--- src/rtl/bit_serializer_pkg.sv ---
// Shared types and defaults for the bit serializer and its bit-rate prescaler.
package bit_serializer_pkg;

    localparam int unsigned WIDTH_DEFAULT = 8;
    localparam int unsigned DIV_DEFAULT   = 1;

    typedef enum logic {
        StIdle  = 1'b0,
        StShift = 1'b1
    } state_e;

    // Counter width for a 0..n-1 counter, never narrower than one bit.
    function automatic int unsigned cnt_width(input int unsigned n);
        return (n > 1) ? $clog2(n) : 1;
    endfunction

endpackage

--- src/rtl/bit_tick_gen.sv ---
// Bit-rate prescaler: while enabled, pulses tick on the last clock of every DIV-clock bit period.
module bit_tick_gen
    import bit_serializer_pkg::*;
#(
    parameter int unsigned DIV = DIV_DEFAULT
) (
    input  logic clk,
    input  logic rst,
    input  logic en,
    output logic tick
);

    localparam int unsigned   CW   = cnt_width(DIV);
    localparam logic [CW-1:0] LAST = CW'(DIV - 1);

    logic [CW-1:0] r_cnt;

    // Held at zero while disabled so every new word starts on a full bit period.
    always_ff @(posedge clk) begin
        if (!rst || !en) begin
            r_cnt <= '0;
        end else if (r_cnt == LAST) begin
            r_cnt <= '0;
        end else begin
            r_cnt <= r_cnt + CW'(1);
        end
    end

    assign tick = en && (r_cnt == LAST);

endmodule

--- src/rtl/bit_serializer.sv ---
// MSB-first parallel-to-serial converter with a one-deep holding register, so a
// pending word reloads on the last bit's final clock and consecutive words have no gap.
module bit_serializer
    import bit_serializer_pkg::*;
#(
    parameter int unsigned WIDTH = WIDTH_DEFAULT,
    parameter int unsigned DIV   = DIV_DEFAULT
) (
    input  logic             clk,
    input  logic             rst,
    input  logic [WIDTH-1:0] in_data,
    input  logic             in_valid,
    output logic             in_ready,
    output logic             sout,
    output logic             sout_valid,
    output logic             busy,
    output logic             done
);

    localparam int unsigned   BW       = cnt_width(WIDTH);
    localparam logic [BW-1:0] LAST_BIT = BW'(WIDTH - 1);

    state_e           r_state;
    logic [WIDTH-1:0] r_hold;
    logic [WIDTH-1:0] r_shift;
    logic             r_hold_full;
    logic             r_done;
    logic [BW-1:0]    r_bit_cnt;

    logic w_shifting;
    logic w_tick;
    logic w_accept;
    logic w_word_end;
    logic w_load;

    assign w_shifting = (r_state == StShift);

    bit_tick_gen #(
        .DIV (DIV)
    ) u_tick_gen (
        .clk  (clk),
        .rst  (rst),
        .en   (w_shifting),
        .tick (w_tick)
    );

    assign w_accept   = in_valid && !r_hold_full;
    assign w_word_end = w_shifting && w_tick && (r_bit_cnt == LAST_BIT);
    assign w_load     = r_hold_full && (!w_shifting || w_word_end);

    always_ff @(posedge clk) begin
        if (!rst) begin
            r_state     <= StIdle;
            r_hold      <= '0;
            r_hold_full <= 1'b0;
            r_shift     <= '0;
            r_bit_cnt   <= '0;
            r_done      <= 1'b0;
        end else begin
            r_done <= w_word_end;

            // Accept wins over drain so a same-edge refill leaves hold full.
            if (w_accept) begin
                r_hold      <= in_data;
                r_hold_full <= 1'b1;
            end else if (w_load) begin
                r_hold_full <= 1'b0;
            end

            unique case (r_state)
                StIdle: begin
                    if (r_hold_full) begin
                        r_state   <= StShift;
                        r_shift   <= r_hold;
                        r_bit_cnt <= '0;
                    end
                end
                StShift: begin
                    if (w_tick) begin
                        if (r_bit_cnt == LAST_BIT) begin
                            r_bit_cnt <= '0;
                            if (r_hold_full) begin
                                r_shift <= r_hold;
                            end else begin
                                r_state <= StIdle;
                                r_shift <= '0;
                            end
                        end else begin
                            r_shift   <= r_shift << 1;
                            r_bit_cnt <= r_bit_cnt + BW'(1);
                        end
                    end
                end
            endcase
        end
    end

    assign in_ready   = !r_hold_full;
    assign sout       = w_shifting && r_shift[WIDTH-1];
    assign sout_valid = w_shifting;
    assign busy       = w_shifting || r_hold_full;
    assign done       = r_done;

endmodule

--- config.mk ---
export PLATFORM = ihp-sg13g2
export DESIGN_NAME = bit_serializer
export DESIGN_NICKNAME = d
export VERILOG_FILES = /design/src/rtl/bit_serializer_pkg.sv /design/src/rtl/bit_tick_gen.sv /design/src/rtl/bit_serializer.sv
export SDC_FILE = /design/constraint.sdc
export NUM_CORES = 1
export LEC_CHECK = 0
export BUFFER_PORTS_ARGS = -buffer_cell sg13g2_buf_1
export CELL_PAD_IN_SITES_DETAIL_PLACEMENT = 1
export CELL_PAD_IN_SITES_GLOBAL_PLACEMENT = 1
export CORE_MARGIN = 17
export CORE_UTILIZATION = 45
export DETAILED_ROUTE_END_ITERATION = 6
export PLACE_DENSITY = 0.91
export SETUP_SLACK_MARGIN = 0.2
export SLEW_MARGIN = 20
export SYNTH_ARGS = -nofsm -noshare
export SYNTH_HDL_FRONTEND = slang
export SYNTH_SLANG_ARGS = --single-unit
--- constraint.sdc ---
create_clock -name clk -period 1.1 [get_ports clk]
set_clock_uncertainty 0.15 [all_clocks]
set_input_delay 0.22 -clock clk [delete_from_list [all_inputs] [get_ports clk]]
set_output_delay 0.22 -clock clk [all_outputs]
set_load 0.02 [all_outputs]
==> load_flow_metrics.sql, run 1 <==
INSERT INTO impl_metrics (metric_group, metric, value, unit) VALUES
('sta', 'fin_worst_hold_slack', '25.2', 'ps'),
('floorplanning', 'core_footprint', '0.00429', 'mm^2'),
('min_path', 'hold_path.class', 'input port to register', ''),
('sta', 'setup_slack', '-43.8', 'ps'),
('routing', 'routed_via_density', '6.20', ''),
('logic_synthesis', 'synth_sequential_area_ratio', '55.4', '%'),
('global_routing', 'grt_use_total', '6.68', '%'),
('routing', 'drc', '0', ''),
('clock_network', 'cts.sink_count', '23', ''),
('global_routing', 'antenna_found_initial', '0', ''),
('global_routing', 'grt_pass1_wl', '7470', 'um'),
('worst_setup_path', 'timing.critical_path.to_type', 'register', ''),
('clock_network', 'ctsLongestPathBuffers', '2', ''),
('logic_synthesis', 'synth_top_area_share', '55.4', '%'),
('run', 'max_cap_viol_count', '0', ''),
('sta', 'timing.setup.tns', '-43.8', 'ps'),
('min_path', 'min-delay-start', 'in_data[5]', ''),
('worst_setup_path', 'reg2reg_from', 'sout_valid', ''),
('worst_setup_path', 'regToRegEndpoint', 'r_shift[6]', ''),
('clock_network', 'cts_hold_buf', '0', ''),
('global_routing', 'gr-total-overflow', '0', ''),
('clock_network', 'cts_made_buffers', '5', ''),
('status', 'outcome', 'finished, violations left', ''),
('logic_synthesis', 'postSynthRegisterBits', '23', ''),
('routing', 'first_iteration_detailed_routing_drc_count', '138', ''),
('power_and_ir_drop', 'worst_ir_drop_vdd', '4.56', 'mV'),
('finish', 'syn2layout_area_growth', '38.6', '%'),
('min_path', 'min_to', 'r_hold[5]', ''),
('worst_setup_path', 'required', '1010', 'ps'),
('sta', 'setup_viol', '1', ''),
('floorplanning', 'num_tap_cells', '0', ''),
('worst_setup_path', 'crit_arrival', '1050', 'ps'),
('worst_setup_path', 'timing.critical_path.from', 'sout_valid', ''),
('floorplanning', 'num_rows', '17', ''),
('worst_setup_path', 'crit_path_max_fanout', '6', ''),
('clock_network', 'cts_max_level', '2', ''),
('routing', 'drt_pre_antenna_iters', '4', ''),
('sta', 'layout_worst_path_cycle_share', '104', '%'),
('sta', 'fmax', '0.874', 'GHz'),
('placed_design', 'port_buffers', '15', ''),
('floorplanning', 'starting_density', '47.4', '%'),
('logic_synthesis', 'synth_top_cell_by_area', 'dfrbpq_1', ''),
('placed_design', 'place.gp.congestion', '0.503', ''),
('logic_synthesis', 'ys_top_cells_by_area', 'dfrbpq_1, a21oi_1, o21ai_1', ''),
('worst_setup_path', 'ff2ff_setup_slack', '-40', 'ps'),
('routing', 'totalWireLength', '5340', 'um'),
('floorplanning', 'die_h', '101', 'um'),
('worst_setup_path', 'crit_path_start_kind', 'register', ''),
('finish', 'fin_nets', '199', ''),
('logic_synthesis', 'post_synth_instance_area', '0.00203', 'mm^2'),
('floorplanning', 'dieArea', '0.0102', 'mm^2'),
('clock_network', 'worstSkewPairLatency', '210', 'ps'),
('routing', 'avgRoutedWirePerCell', '28.4', 'um'),
('min_path', 'worst_hold_path.num_cells', '3', ''),
('logic_synthesis', 'synth_instances', '120', ''),
('global_routing', 'grt_pass1_vias', '1077', ''),
('sta', 'rsz0062_at_grt', 'true', ''),
('floorplanning', 'die_w', '101', 'um'),
('routing', 'postRouteAntennaNets', '0', ''),
('logic_synthesis', 'total_of_warnings_raised_by_yosys', '1', ''),
('logic_synthesis', 'synth_top_cells_by_count', 'dfrbpq_1, nand2_1, a21oi_1', ''),
('logic_synthesis', 'synth-main-ff-cell', 'dfrbpq_1', ''),
('sta', 'worst_slew_pin_slew', '194', 'ps'),
('power_and_ir_drop', 'power-per-cell-area', '632', 'mW/mm^2'),
('power_and_ir_drop', 'static-leakage-power', '90.4', 'nW'),
('status', 'failing_checks', 'negative setup slack', ''),
('logic_synthesis', 'synthDistinctLibCells', '24', ''),
('worst_setup_path', 'reg2reg_depth', '5', ''),
('worst_setup_path', 'worst-setup-path-type', 'register to register', ''),
('finish', 'antenna_cells_inserted', '0', ''),
('routing', 'dr_total_vias', '1165', '');
cell families after synthesis:
logic type | after synthesis | share of synthesized area, %
AO/OA/AOI/OAI | 41 | 19.1
buffers and inverters | 9 | 6.07
flip-flops | 23 | 55.4
other | 2 | 0.714
AND/OR/NAND/NOR | 45 | 18.7
per-layer routing:
metal	routed length [um]	vias up	track usage (%)	share of wire, %
Metal1	-	533	-	-
Metal2	2770	554	19.9	52
Metal3	1990	78	8.47	37
Metal4	582	0	0	11
Metal5	0	-	0	0
per-stage QoR:
| step | instance area (um^2) | total power, mW | cells |
|---|---|---|---|
| 3_3_place_gp | 2260 | 1.38 | 158 |
| 6_report | 2820 | 1.78 | 188 |
| 2_1_floorplan | 2200 | 1.36 | 142 |
| 3_5_place_dp | 2260 | 1.38 | 158 |
| 5_1_grt | 2820 | 1.85 | 188 |
| 4_1_cts | 2600 | 1.72 | 182 |
power by group:
group / internal [mW] / switching (mW) / total, mW
Clock: 0.104 / 0.189 / 0.293
Sequential: 1.19 / 0.0289 / 1.22
Combinational: 0.130 / 0.141 / 0.271
worst max-delay path by stage:
| stage | endpoint | slack (ps) | cells after the start |
|---|---|---|---|
| 6_report | r_shift[6] | -40 | 5 |
| 5_1_grt | r_shift[6] | -120 | 5 |
| 2_1_floorplan | r_shift[2] | 130 | 6 |
| 3_5_place_dp | r_shift[4] | 80 | 4 |
| 3_3_place_gp | r_hold[7] | 110 | 5 |
| 4_1_cts | sout | 50 | 3 |
worst max-delay path, cell delays in order (launching register included):
cell and delay, ps:
dfrbpq_2 230, buf_2 100, nor2b_2 150, nand2_2 140, o21ai_1 100, a21oi_1 140
what timing repair did:
item                                    in CTS  in global routing
setup buffers                               17                  6
resized for setup                           28                 32
pin swaps                                   12                 14
endpoints found under the setup margin      22                 27
placed cells by master, fill, tap and decap left out:
master,count
nor2b_1,2
nand2_1,9
inv_2,1
a22oi_1,2
nor2_1,1
nand4_1,1
nand2_2,12
and2_1,1
dfrbpq_1,17
buf_1,29
nand2b_1,7
dfrbpq_2,6
nand2b_2,2
tielo,1
nor2_2,3
a21oi_2,10
a21o_1,1
buf_4,1
a21oi_1,10
buf_2,11
inv_1,2
buf_16,1
o21ai_1,17
and2_2,1
a21o_2,1
nor2b_2,4
tiehi,23
buf_8,9
nand3_1,2
inv_8,1
final cells by class:
cell class              instances  area [um^2]
clock inverters                 1         5.44
flip-flops and latches         23         1140
repair buffers                 45          530
fillers                       274         1470
tie cells                      24          174
clock buffers                   6         52.6
multi-input cells              86          885
inverters                       3         30.8
registers in the layout, indices dropped and copies added, names as in the netlist:
register / cells
r_hold_full: 1
sout_valid: 1
r_hold: 8
done: 1
r_shift: 8
u_tick_gen.r_cnt: 1
r_bit_cnt: 3
(Power assumes the default switching activity.)
==> inputs of run 2 (changes only) <==
--- a/config.mk
+++ b/config.mk
@@ -11,6 +11,7 @@
 export CORE_MARGIN = 17
 export CORE_UTILIZATION = 45
 export DETAILED_ROUTE_END_ITERATION = 6
+export GPL_TIMING_DRIVEN = 0
 export PLACE_DENSITY = 0.91
 export SETUP_SLACK_MARGIN = 0.2
 export SLEW_MARGIN = 20
==> run 2 against run 1 <==
Net effect:
- fmax shrank 2.3%
- sequential share of layout area fell by 1.3 points
- the run still ends with negative setup slack unresolved
- sequential cell count unchanged
- highest routed layer unchanged
- largest cell class unchanged
- cell count up 2.7%
==> load_flow_metrics.sql, run 2 (same netlist as run 1, synthesis figures left out) <==
INSERT INTO impl_metrics (metric_group, metric, value, unit) VALUES
('floorplanning', 'num_rows', '17', ''),
('worst_setup_path', 'reg2reg_depth', '8', ''),
('worst_setup_path', 'worst-setup-path-type', 'register to output pin', ''),
('sta', 'rsz0062_at_grt', 'true', ''),
('clock_network', 'cts-root-buf', 'buf_2', ''),
('min_path', 'worst_hold_path.num_cells', '3', ''),
('status', 'outcome', 'finished, violations left', ''),
('routing', 'dr_total_vias', '1183', ''),
('placed_design', 'dpl.hpwl', '2850', 'um'),
('sta', 'setup_viol', '13', ''),
('placed_design', 'pre_cts_ws', '-159', 'ps'),
('floorplanning', 'dieArea', '0.0102', 'mm^2'),
('clock_network', 'cts_max_level', '2', ''),
('routing', 'routed_length_on_metal3', '2250', 'um'),
('power_and_ir_drop', 'static-leakage-power', '84.7', 'nW'),
('global_routing', 'antenna_found_initial', '0', ''),
('routing', 'metal4_length', '358', 'um'),
('floorplanning', 'num_tap_cells', '0', ''),
('global_routing', 'grt_pass1_wl', '8620', 'um'),
('sta', 'worst_slew_margin_rel', '90.8', '%'),
('min_path', 'min_to', 'r_hold[1]', ''),
('power_and_ir_drop', 'power-per-cell-area', '631', 'mW/mm^2'),
('finish', 'top_regs', 'r_hold: 8 flops, r_shift: 8 flops, r_bit_cnt: 3 flops', ''),
('floorplanning', 'starting_density', '47.4', '%'),
('power_and_ir_drop', 'fin_total_pwr', '1.83', 'mW'),
('finish', 'fin_nets', '204', ''),
('worst_setup_path', 'ff2ff_setup_slack', '-60', 'ps'),
('routing', 'drc', '0', ''),
('run', 'max_cap_viol_count', '0', ''),
('worst_setup_path', 'regToRegEndpoint', 'r_shift[0]', ''),
('routing', 'routed_via_density', '6.13', ''),
('floorplanning', 'core_footprint', '0.00429', 'mm^2'),
('sta', 'setup_slack', '-70.2', 'ps'),
('sta', 'layout_worst_path_cycle_share', '106', '%'),
('global_routing', 'gr-total-overflow', '0', ''),
('floorplanning', 'die_h', '101', 'um'),
('status', 'failing_checks', 'negative setup slack', ''),
('sta', 'slew_viol_final', '0', ''),
('finish', 'drive_gt1_share', '26.9', '%'),
('clock_network', 'worstSkewPairLatency', '220', 'ps'),
('clock_network', 'ctsLongestPathBuffers', '2', ''),
('clock_network', 'path_clk_slew', '70', 'ps'),
('global_routing', 'pin_count_of_the_biggest_net_entering_global_routing', '9', ''),
('worst_setup_path', 'required', '730', 'ps'),
('floorplanning', 'die_w', '101', 'um'),
('routing', 'first_iteration_detailed_routing_drc_count', '121', ''),
('sta', 'finalHoldViolations', '0', ''),
('sta', 'layout_min_cycle_time', '1170', 'ps'),
('floorplanning', 'ioPinCount', '16', ''),
('finish', 'syn2layout_area_growth', '42.8', '%'),
('worst_setup_path', 'crit_path_start_kind', 'register', ''),
('sta', 'fanout_violations', '0', ''),
('finish', 'most_common_cell_after_layout_fill_and_taps_aside', 'buf_1', ''),
('clock_network', 'cts.sink_count', '23', ''),
('worst_setup_path', 'crit_path_max_fanout', '4', ''),
('routing', 'totalWireLength', '5860', 'um'),
('global_routing', 'grt_use_total', '7.96', '%'),
('placed_design', 'place.gp.congestion', '0.511', ''),
('worst_setup_path', 'reg2reg_from', 'sout_valid', ''),
('power_and_ir_drop', 'worst_ir_drop_vdd', '4.68', 'mV'),
('finish', 'antenna_cells_inserted', '0', ''),
('min_path', 'min-delay-start', 'in_data[1]', ''),
('finish', 'total_of_fill_cells_in_the_finished_design', '282', ''),
('finish', 'layout.cells.most_common_list', 'buf_1, tiehi, dfrbpq_1, o21ai_1, nand2_1', ''),
('min_path', 'hold_path.class', 'input port to register', ''),
('sta', 'worst_slew_pin_slew', '230', 'ps'),
('routing', 'drt_pre_antenna_iters', '4', ''),
('routing', 'avgRoutedWirePerCell', '30.4', 'um'),
('placed_design', 'port_buffers', '15', ''),
('routing', 'postRouteAntennaNets', '0', ''),
('worst_setup_path', 'timing.critical_path.to_type', 'output pin', ''),
('clock_network', 'cts_made_buffers', '5', ''),
('sta', 'fmax', '0.855', 'GHz'),
('clock_network', 'cts_tree', 'done', ''),
('global_routing', 'grt_pass1_vias', '1146', ''),
('routing', 'wirelength_metal2', '3250', 'um'),
('worst_setup_path', 'crit_arrival', '800', 'ps');
## run 2: cell type report
type	count	area, um^2	area share (%)
repair buffers	44	553	19.1
multi-input cells	86	840	29.0
flip-flops and latches	23	1130	39.1
clock buffers	6	52.6	1.81
tie cells	24	174	6.00
inverters	3	20.0	0.688
clock inverters	1	5.44	0.188
plain buffers	6	122	4.19
## run 2: worst max-delay path, cell delays in order, from the launching register on
cell	delay [ps]
dfrbpq_2	220
buf_16	80
buf_16	70
nor2_2	90
inv_2	50
buf_8	80
## run 2: per-layer routing
| metal | global-route usage (%) | part of all wire [%] | vias up |
|---|---|---|---|
| Metal3 | 9.82 | 38 | 43 |
| Metal1 | - | - | 546 |
| Metal5 | 0 | 0 | - |
| Metal4 | 0.284 | 6.1 | 0 |
| Metal2 | 23.8 | 56 | 594 |
## run 2: how the worst max path moves through the flow
stage,slack (ps),cells past startpoint,to,startpoint
6_report,-70,5,busy,sout_valid
5_1_grt,-140,5,busy,sout_valid
4_1_cts,-70,5,busy,sout_valid
3_5_place_dp,-160,7,r_shift[0],sout_valid
3_3_place_gp,70,5,r_hold[6],in_valid
2_1_floorplan,130,6,r_shift[2],sout_valid
## run 2: through the flow
| stage | area [um^2] | util [%] | setup TNS [ps] | hold slack, ps | instances |
|---|---|---|---|---|---|
| 2_1_floorplan | 2200 | - | 0 | 121 | 142 |
| 3_3_place_gp | 2300 | 53.7 | 0 | 130 | 157 |
| 3_5_place_dp | 2340 | 54.6 | -1690 | 140 | 162 |
| 4_1_cts | 2730 | 63.6 | -156 | 6.20 | 188 |
| 5_1_grt | 2900 | 67.7 | -1390 | 8.69 | 193 |
| 6_report | 2900 | 67.7 | -597 | 28.1 | 193 |
## run 2: power by group
group	switching, mW	internal [mW]
Clock	0.201	0.104
Combinational	0.151	0.161
Sequential	0.0279	1.19
Total	0.379	1.45
## run 2: what timing repair did
| action | 4_1_cts | 5_1_grt |
|---|---|---|
| pin swaps | 14 | 4 |
| setup endpoints to repair | 26 | 27 |
| setup buffers | 19 | 4 |
| hold buffers | 0 | 1 |
| resized for setup | 28 | 22 |
| hold endpoints to repair | 0 | 1 |
==> inputs of run 3 (changes only) <==
--- a/config.mk
+++ b/config.mk
@@ -8,11 +8,12 @@
 export BUFFER_PORTS_ARGS = -buffer_cell sg13g2_buf_1
 export CELL_PAD_IN_SITES_DETAIL_PLACEMENT = 1
 export CELL_PAD_IN_SITES_GLOBAL_PLACEMENT = 1
+export CORE_ASPECT_RATIO = 1.2
 export CORE_MARGIN = 17
-export CORE_UTILIZATION = 45
+export CORE_UTILIZATION = 31
 export DETAILED_ROUTE_END_ITERATION = 6
 export GPL_TIMING_DRIVEN = 0
-export PLACE_DENSITY = 0.91
+export PLACE_DENSITY = 0.69
 export SETUP_SLACK_MARGIN = 0.2
 export SLEW_MARGIN = 20
 export SYNTH_ARGS = -nofsm -noshare
==> run 3 against run 2 <==
Net effect:
- the flow still finishes with violations (negative setup slack)
- first-iteration DRC count fell by 64%
- non-clock buffer count decreased by 3
- sequential share of layout area is 0.16 points higher
- hold slack improved by 23 ps
- clock power up 25%
- critical path depth is the same
- sequential power is essentially flat
==> load_flow_metrics.sql, run 3 (same netlist as run 1, synthesis figures left out) <==
INSERT INTO impl_metrics (metric_group, metric, value, unit) VALUES
('worst_setup_path', 'reg2reg_from', 'sout_valid', ''),
('sta', 'slew_viol_final', '0', ''),
('global_routing', 'top_usage_layer', 'Metal2', ''),
('clock_network', 'cts_made_buffers', '5', ''),
('min_path', 'hold_path.class', 'input port to register', ''),
('floorplanning', 'die_h', '123', 'um'),
('floorplanning', 'starting_density', '33.3', '%'),
('placed_design', 'dpl.hpwl', '2950', 'um'),
('power_and_ir_drop', 'static-leakage-power', '200', 'nW'),
('worst_setup_path', 'crit_arrival', '780', 'ps'),
('clock_network', 'ctsLongestPathBuffers', '2', ''),
('floorplanning', 'num_rows', '22', ''),
('placed_design', 'pre_cts_ws', '-189', 'ps'),
('global_routing', 'antenna_found_initial', '0', ''),
('sta', 'setup_viol', '9', ''),
('routing', 'first_iteration_detailed_routing_drc_count', '43', ''),
('global_routing', 'grt_pass1_wl', '6450', 'um'),
('global_routing', 'gr-total-overflow', '0', ''),
('finish', 'top_regs', 'r_hold: 8 flops, r_shift: 8 flops, r_bit_cnt: 3 flops', ''),
('finish', 'fin_nets', '201', ''),
('routing', 'routed_via_density', '5.09', ''),
('floorplanning', 'num_tap_cells', '0', ''),
('min_path', 'min-delay-start', 'in_data[0]', ''),
('global_routing', 'grt_pass1_vias', '1048', ''),
('worst_setup_path', 'crit_path_max_fanout', '5', ''),
('worst_setup_path', 'ff2ff_setup_slack', '-20', 'ps'),
('finish', 'syn2layout_area_growth', '42.4', '%'),
('global_routing', 'pin_count_of_the_biggest_net_entering_global_routing', '9', ''),
('finish', 'drive_gt1_share', '28.3', '%'),
('status', 'outcome', 'finished, violations left', ''),
('clock_network', 'cts_tree', 'done', ''),
('sta', 'fanout_violations', '0', ''),
('min_path', 'min_to', 'r_hold[0]', ''),
('floorplanning', 'core_footprint', '0.00611', 'mm^2'),
('sta', 'worst_slew_margin_rel', '90.5', '%'),
('worst_setup_path', 'worst-setup-path-type', 'register to output pin', ''),
('floorplanning', 'ioPinCount', '16', ''),
('clock_network', 'worstSkewPairLatency', '190', 'ps'),
('worst_setup_path', 'timing.critical_path.to_type', 'output pin', ''),
('worst_setup_path', 'regToRegEndpoint', 'r_shift[1]', ''),
('routing', 'drt_pre_antenna_iters', '4', ''),
('sta', 'rsz0062_at_grt', 'true', ''),
('worst_setup_path', 'cpMaxStageDelayCell', 'dfrbpq_2', ''),
('worst_setup_path', 'cpPeakStageDelay', '210', 'ps'),
('clock_network', 'cts-root-buf', 'buf_4', ''),
('worst_setup_path', 'path_buf_inv', '4', ''),
('clock_network', 'path_clk_slew', '50', 'ps'),
('global_routing', 'grt_use_total', '4.46', '%'),
('clock_network', 'cts_hold_buf', '0', ''),
('worst_setup_path', 'path_delay_family', 'buffers and inverters', ''),
('power_and_ir_drop', 'worst_ir_drop_vdd', '5.41', 'mV'),
('power_and_ir_drop', 'power-per-cell-area', '652', 'mW/mm^2'),
('sta', 'timing.setup.tns', '-141', 'ps'),
('finish', 'antenna_cells_inserted', '0', ''),
('worst_setup_path', 'required', '730', 'ps'),
('routing', 'drc', '0', ''),
('routing', 'totalWireLength', '4090', 'um'),
('routing', 'avgRoutedWirePerCell', '21.4', 'um'),
('finish', 'most_common_cell_after_layout_fill_and_taps_aside', 'buf_1', ''),
('clock_network', 'cts.sink_count', '23', ''),
('sta', 'layout_min_cycle_time', '1150', 'ps'),
('sta', 'layout_worst_path_cycle_share', '105', '%'),
('routing', 'dr_total_vias', '972', ''),
('worst_setup_path', 'reg2reg_depth', '8', ''),
('sta', 'finalHoldViolations', '0', ''),
('clock_network', 'cts_max_level', '2', ''),
('floorplanning', 'die_w', '108', 'um'),
('status', 'failing_checks', 'negative setup slack', ''),
('sta', 'worst_slew_pin_slew', '238', 'ps'),
('sta', 'setup_slack', '-51.8', 'ps'),
('finish', 'layout.cell_area.non_filler', '0.00289', 'mm^2'),
('routing', 'postRouteAntennaNets', '0', ''),
('placed_design', 'placement_stage_cell_area', '0.00234', 'mm^2'),
('floorplanning', 'dieArea', '0.0132', 'mm^2'),
('sta', 'fin_worst_hold_slack', '50.9', 'ps'),
('worst_setup_path', 'crit_path_start_kind', 'register', ''),
('worst_setup_path', 'crit_path_frequent_cell', 'buf_16', ''),
('run', 'max_cap_viol_count', '0', ''),
('global_routing', 'grtUsagemetal4', '0', '%'),
('finish', 'layout.cells.most_common_list', 'buf_1, tiehi, dfrbpq_1, o21ai_1', ''),
('worst_setup_path', 'worstPathCellList', 'buf_16 -> buf_16 -> nor2_2 -> inv_2 -> buf_8', ''),
('sta', 'fmax', '0.868', 'GHz'),
('global_routing', 'use_metal3', '6.06', '%'),
('placed_design', 'port_buffers', '15', ''),
('global_routing', 'grt_use_metal2', '12.3', '%'),
('min_path', 'worst_hold_path.num_cells', '3', ''),
('placed_design', 'place.gp.congestion', '0.497', '');
run 3: changes by cell type in the layout (fill, tap and decap cells not counted), moves of 4 or more:
| cell | previous run | this run |
|---|---|---|
| nand2_1 | 16 | 11 |
| buf_2 | 9 | 5 |
| buf_8 | 13 | 9 |
| nand2_2 | 5 | 10 |
| buf_4 | 1 | 6 |
run 3: how the worst max path moves through the flow:
stage / to / startpoint / slack (ps) / cells past startpoint
after floorplan: r_shift[2] / sout_valid / 130 / 6
after global placement: r_hold[6] / in_valid / 60 / 5
after detailed placement: r_shift[0] / sout_valid / -190 / 7
after CTS: busy / sout_valid / -50 / 5
after global routing: busy / sout_valid / -100 / 5
final: busy / sout_valid / -50 / 5
run 3: layout make-up:
| cell class | count | area, um^2 |
|---|---|---|
| buffer | 6 | 122 |
| tie | 24 | 174 |
| multi-input combinational | 86 | 855 |
| fill | 424 | 3210 |
| sequential | 23 | 1140 |
| inverter | 3 | 18.1 |
| clock buffer | 7 | 87.1 |
| clock inverter | 1 | 5.44 |
| timing repair buffer | 41 | 497 |
run 3: where the power goes:
part | switching, mW | internal (mW) | total [mW]
clock network | 0.189 | 0.191 | 0.380
registers | 0.0235 | 1.20 | 1.22
logic | 0.129 | 0.158 | 0.287
total | 0.342 | 1.54 | 1.89
run 3: what timing repair did:
action,4_1_cts,5_1_grt
setup buffers,10,11
pin swaps,15,12
setup endpoints to repair,26,26
gates resized for setup,40,8
run 3: tightest hold or removal path: stages:
cell	delay (ps)
buf_1	60
nand2_2	40
a21oi_2	50
run 3: metal layers:
metal	vias up	wire length, um
Metal5	-	0
Metal4	0	26
Metal3	6	1520
Metal2	427	2540
Metal1	539	-
run 3: through the flow:
step | utilization (%) | total power [mW] | std cells
floorplan | - | 1.36 | 142
global placement | 37.7 | 1.40 | 157
detailed placement | 38.3 | 1.41 | 162
CTS | 45.5 | 1.88 | 180
global route | 47.4 | 1.97 | 191
finish | 47.4 | 1.89 | 191
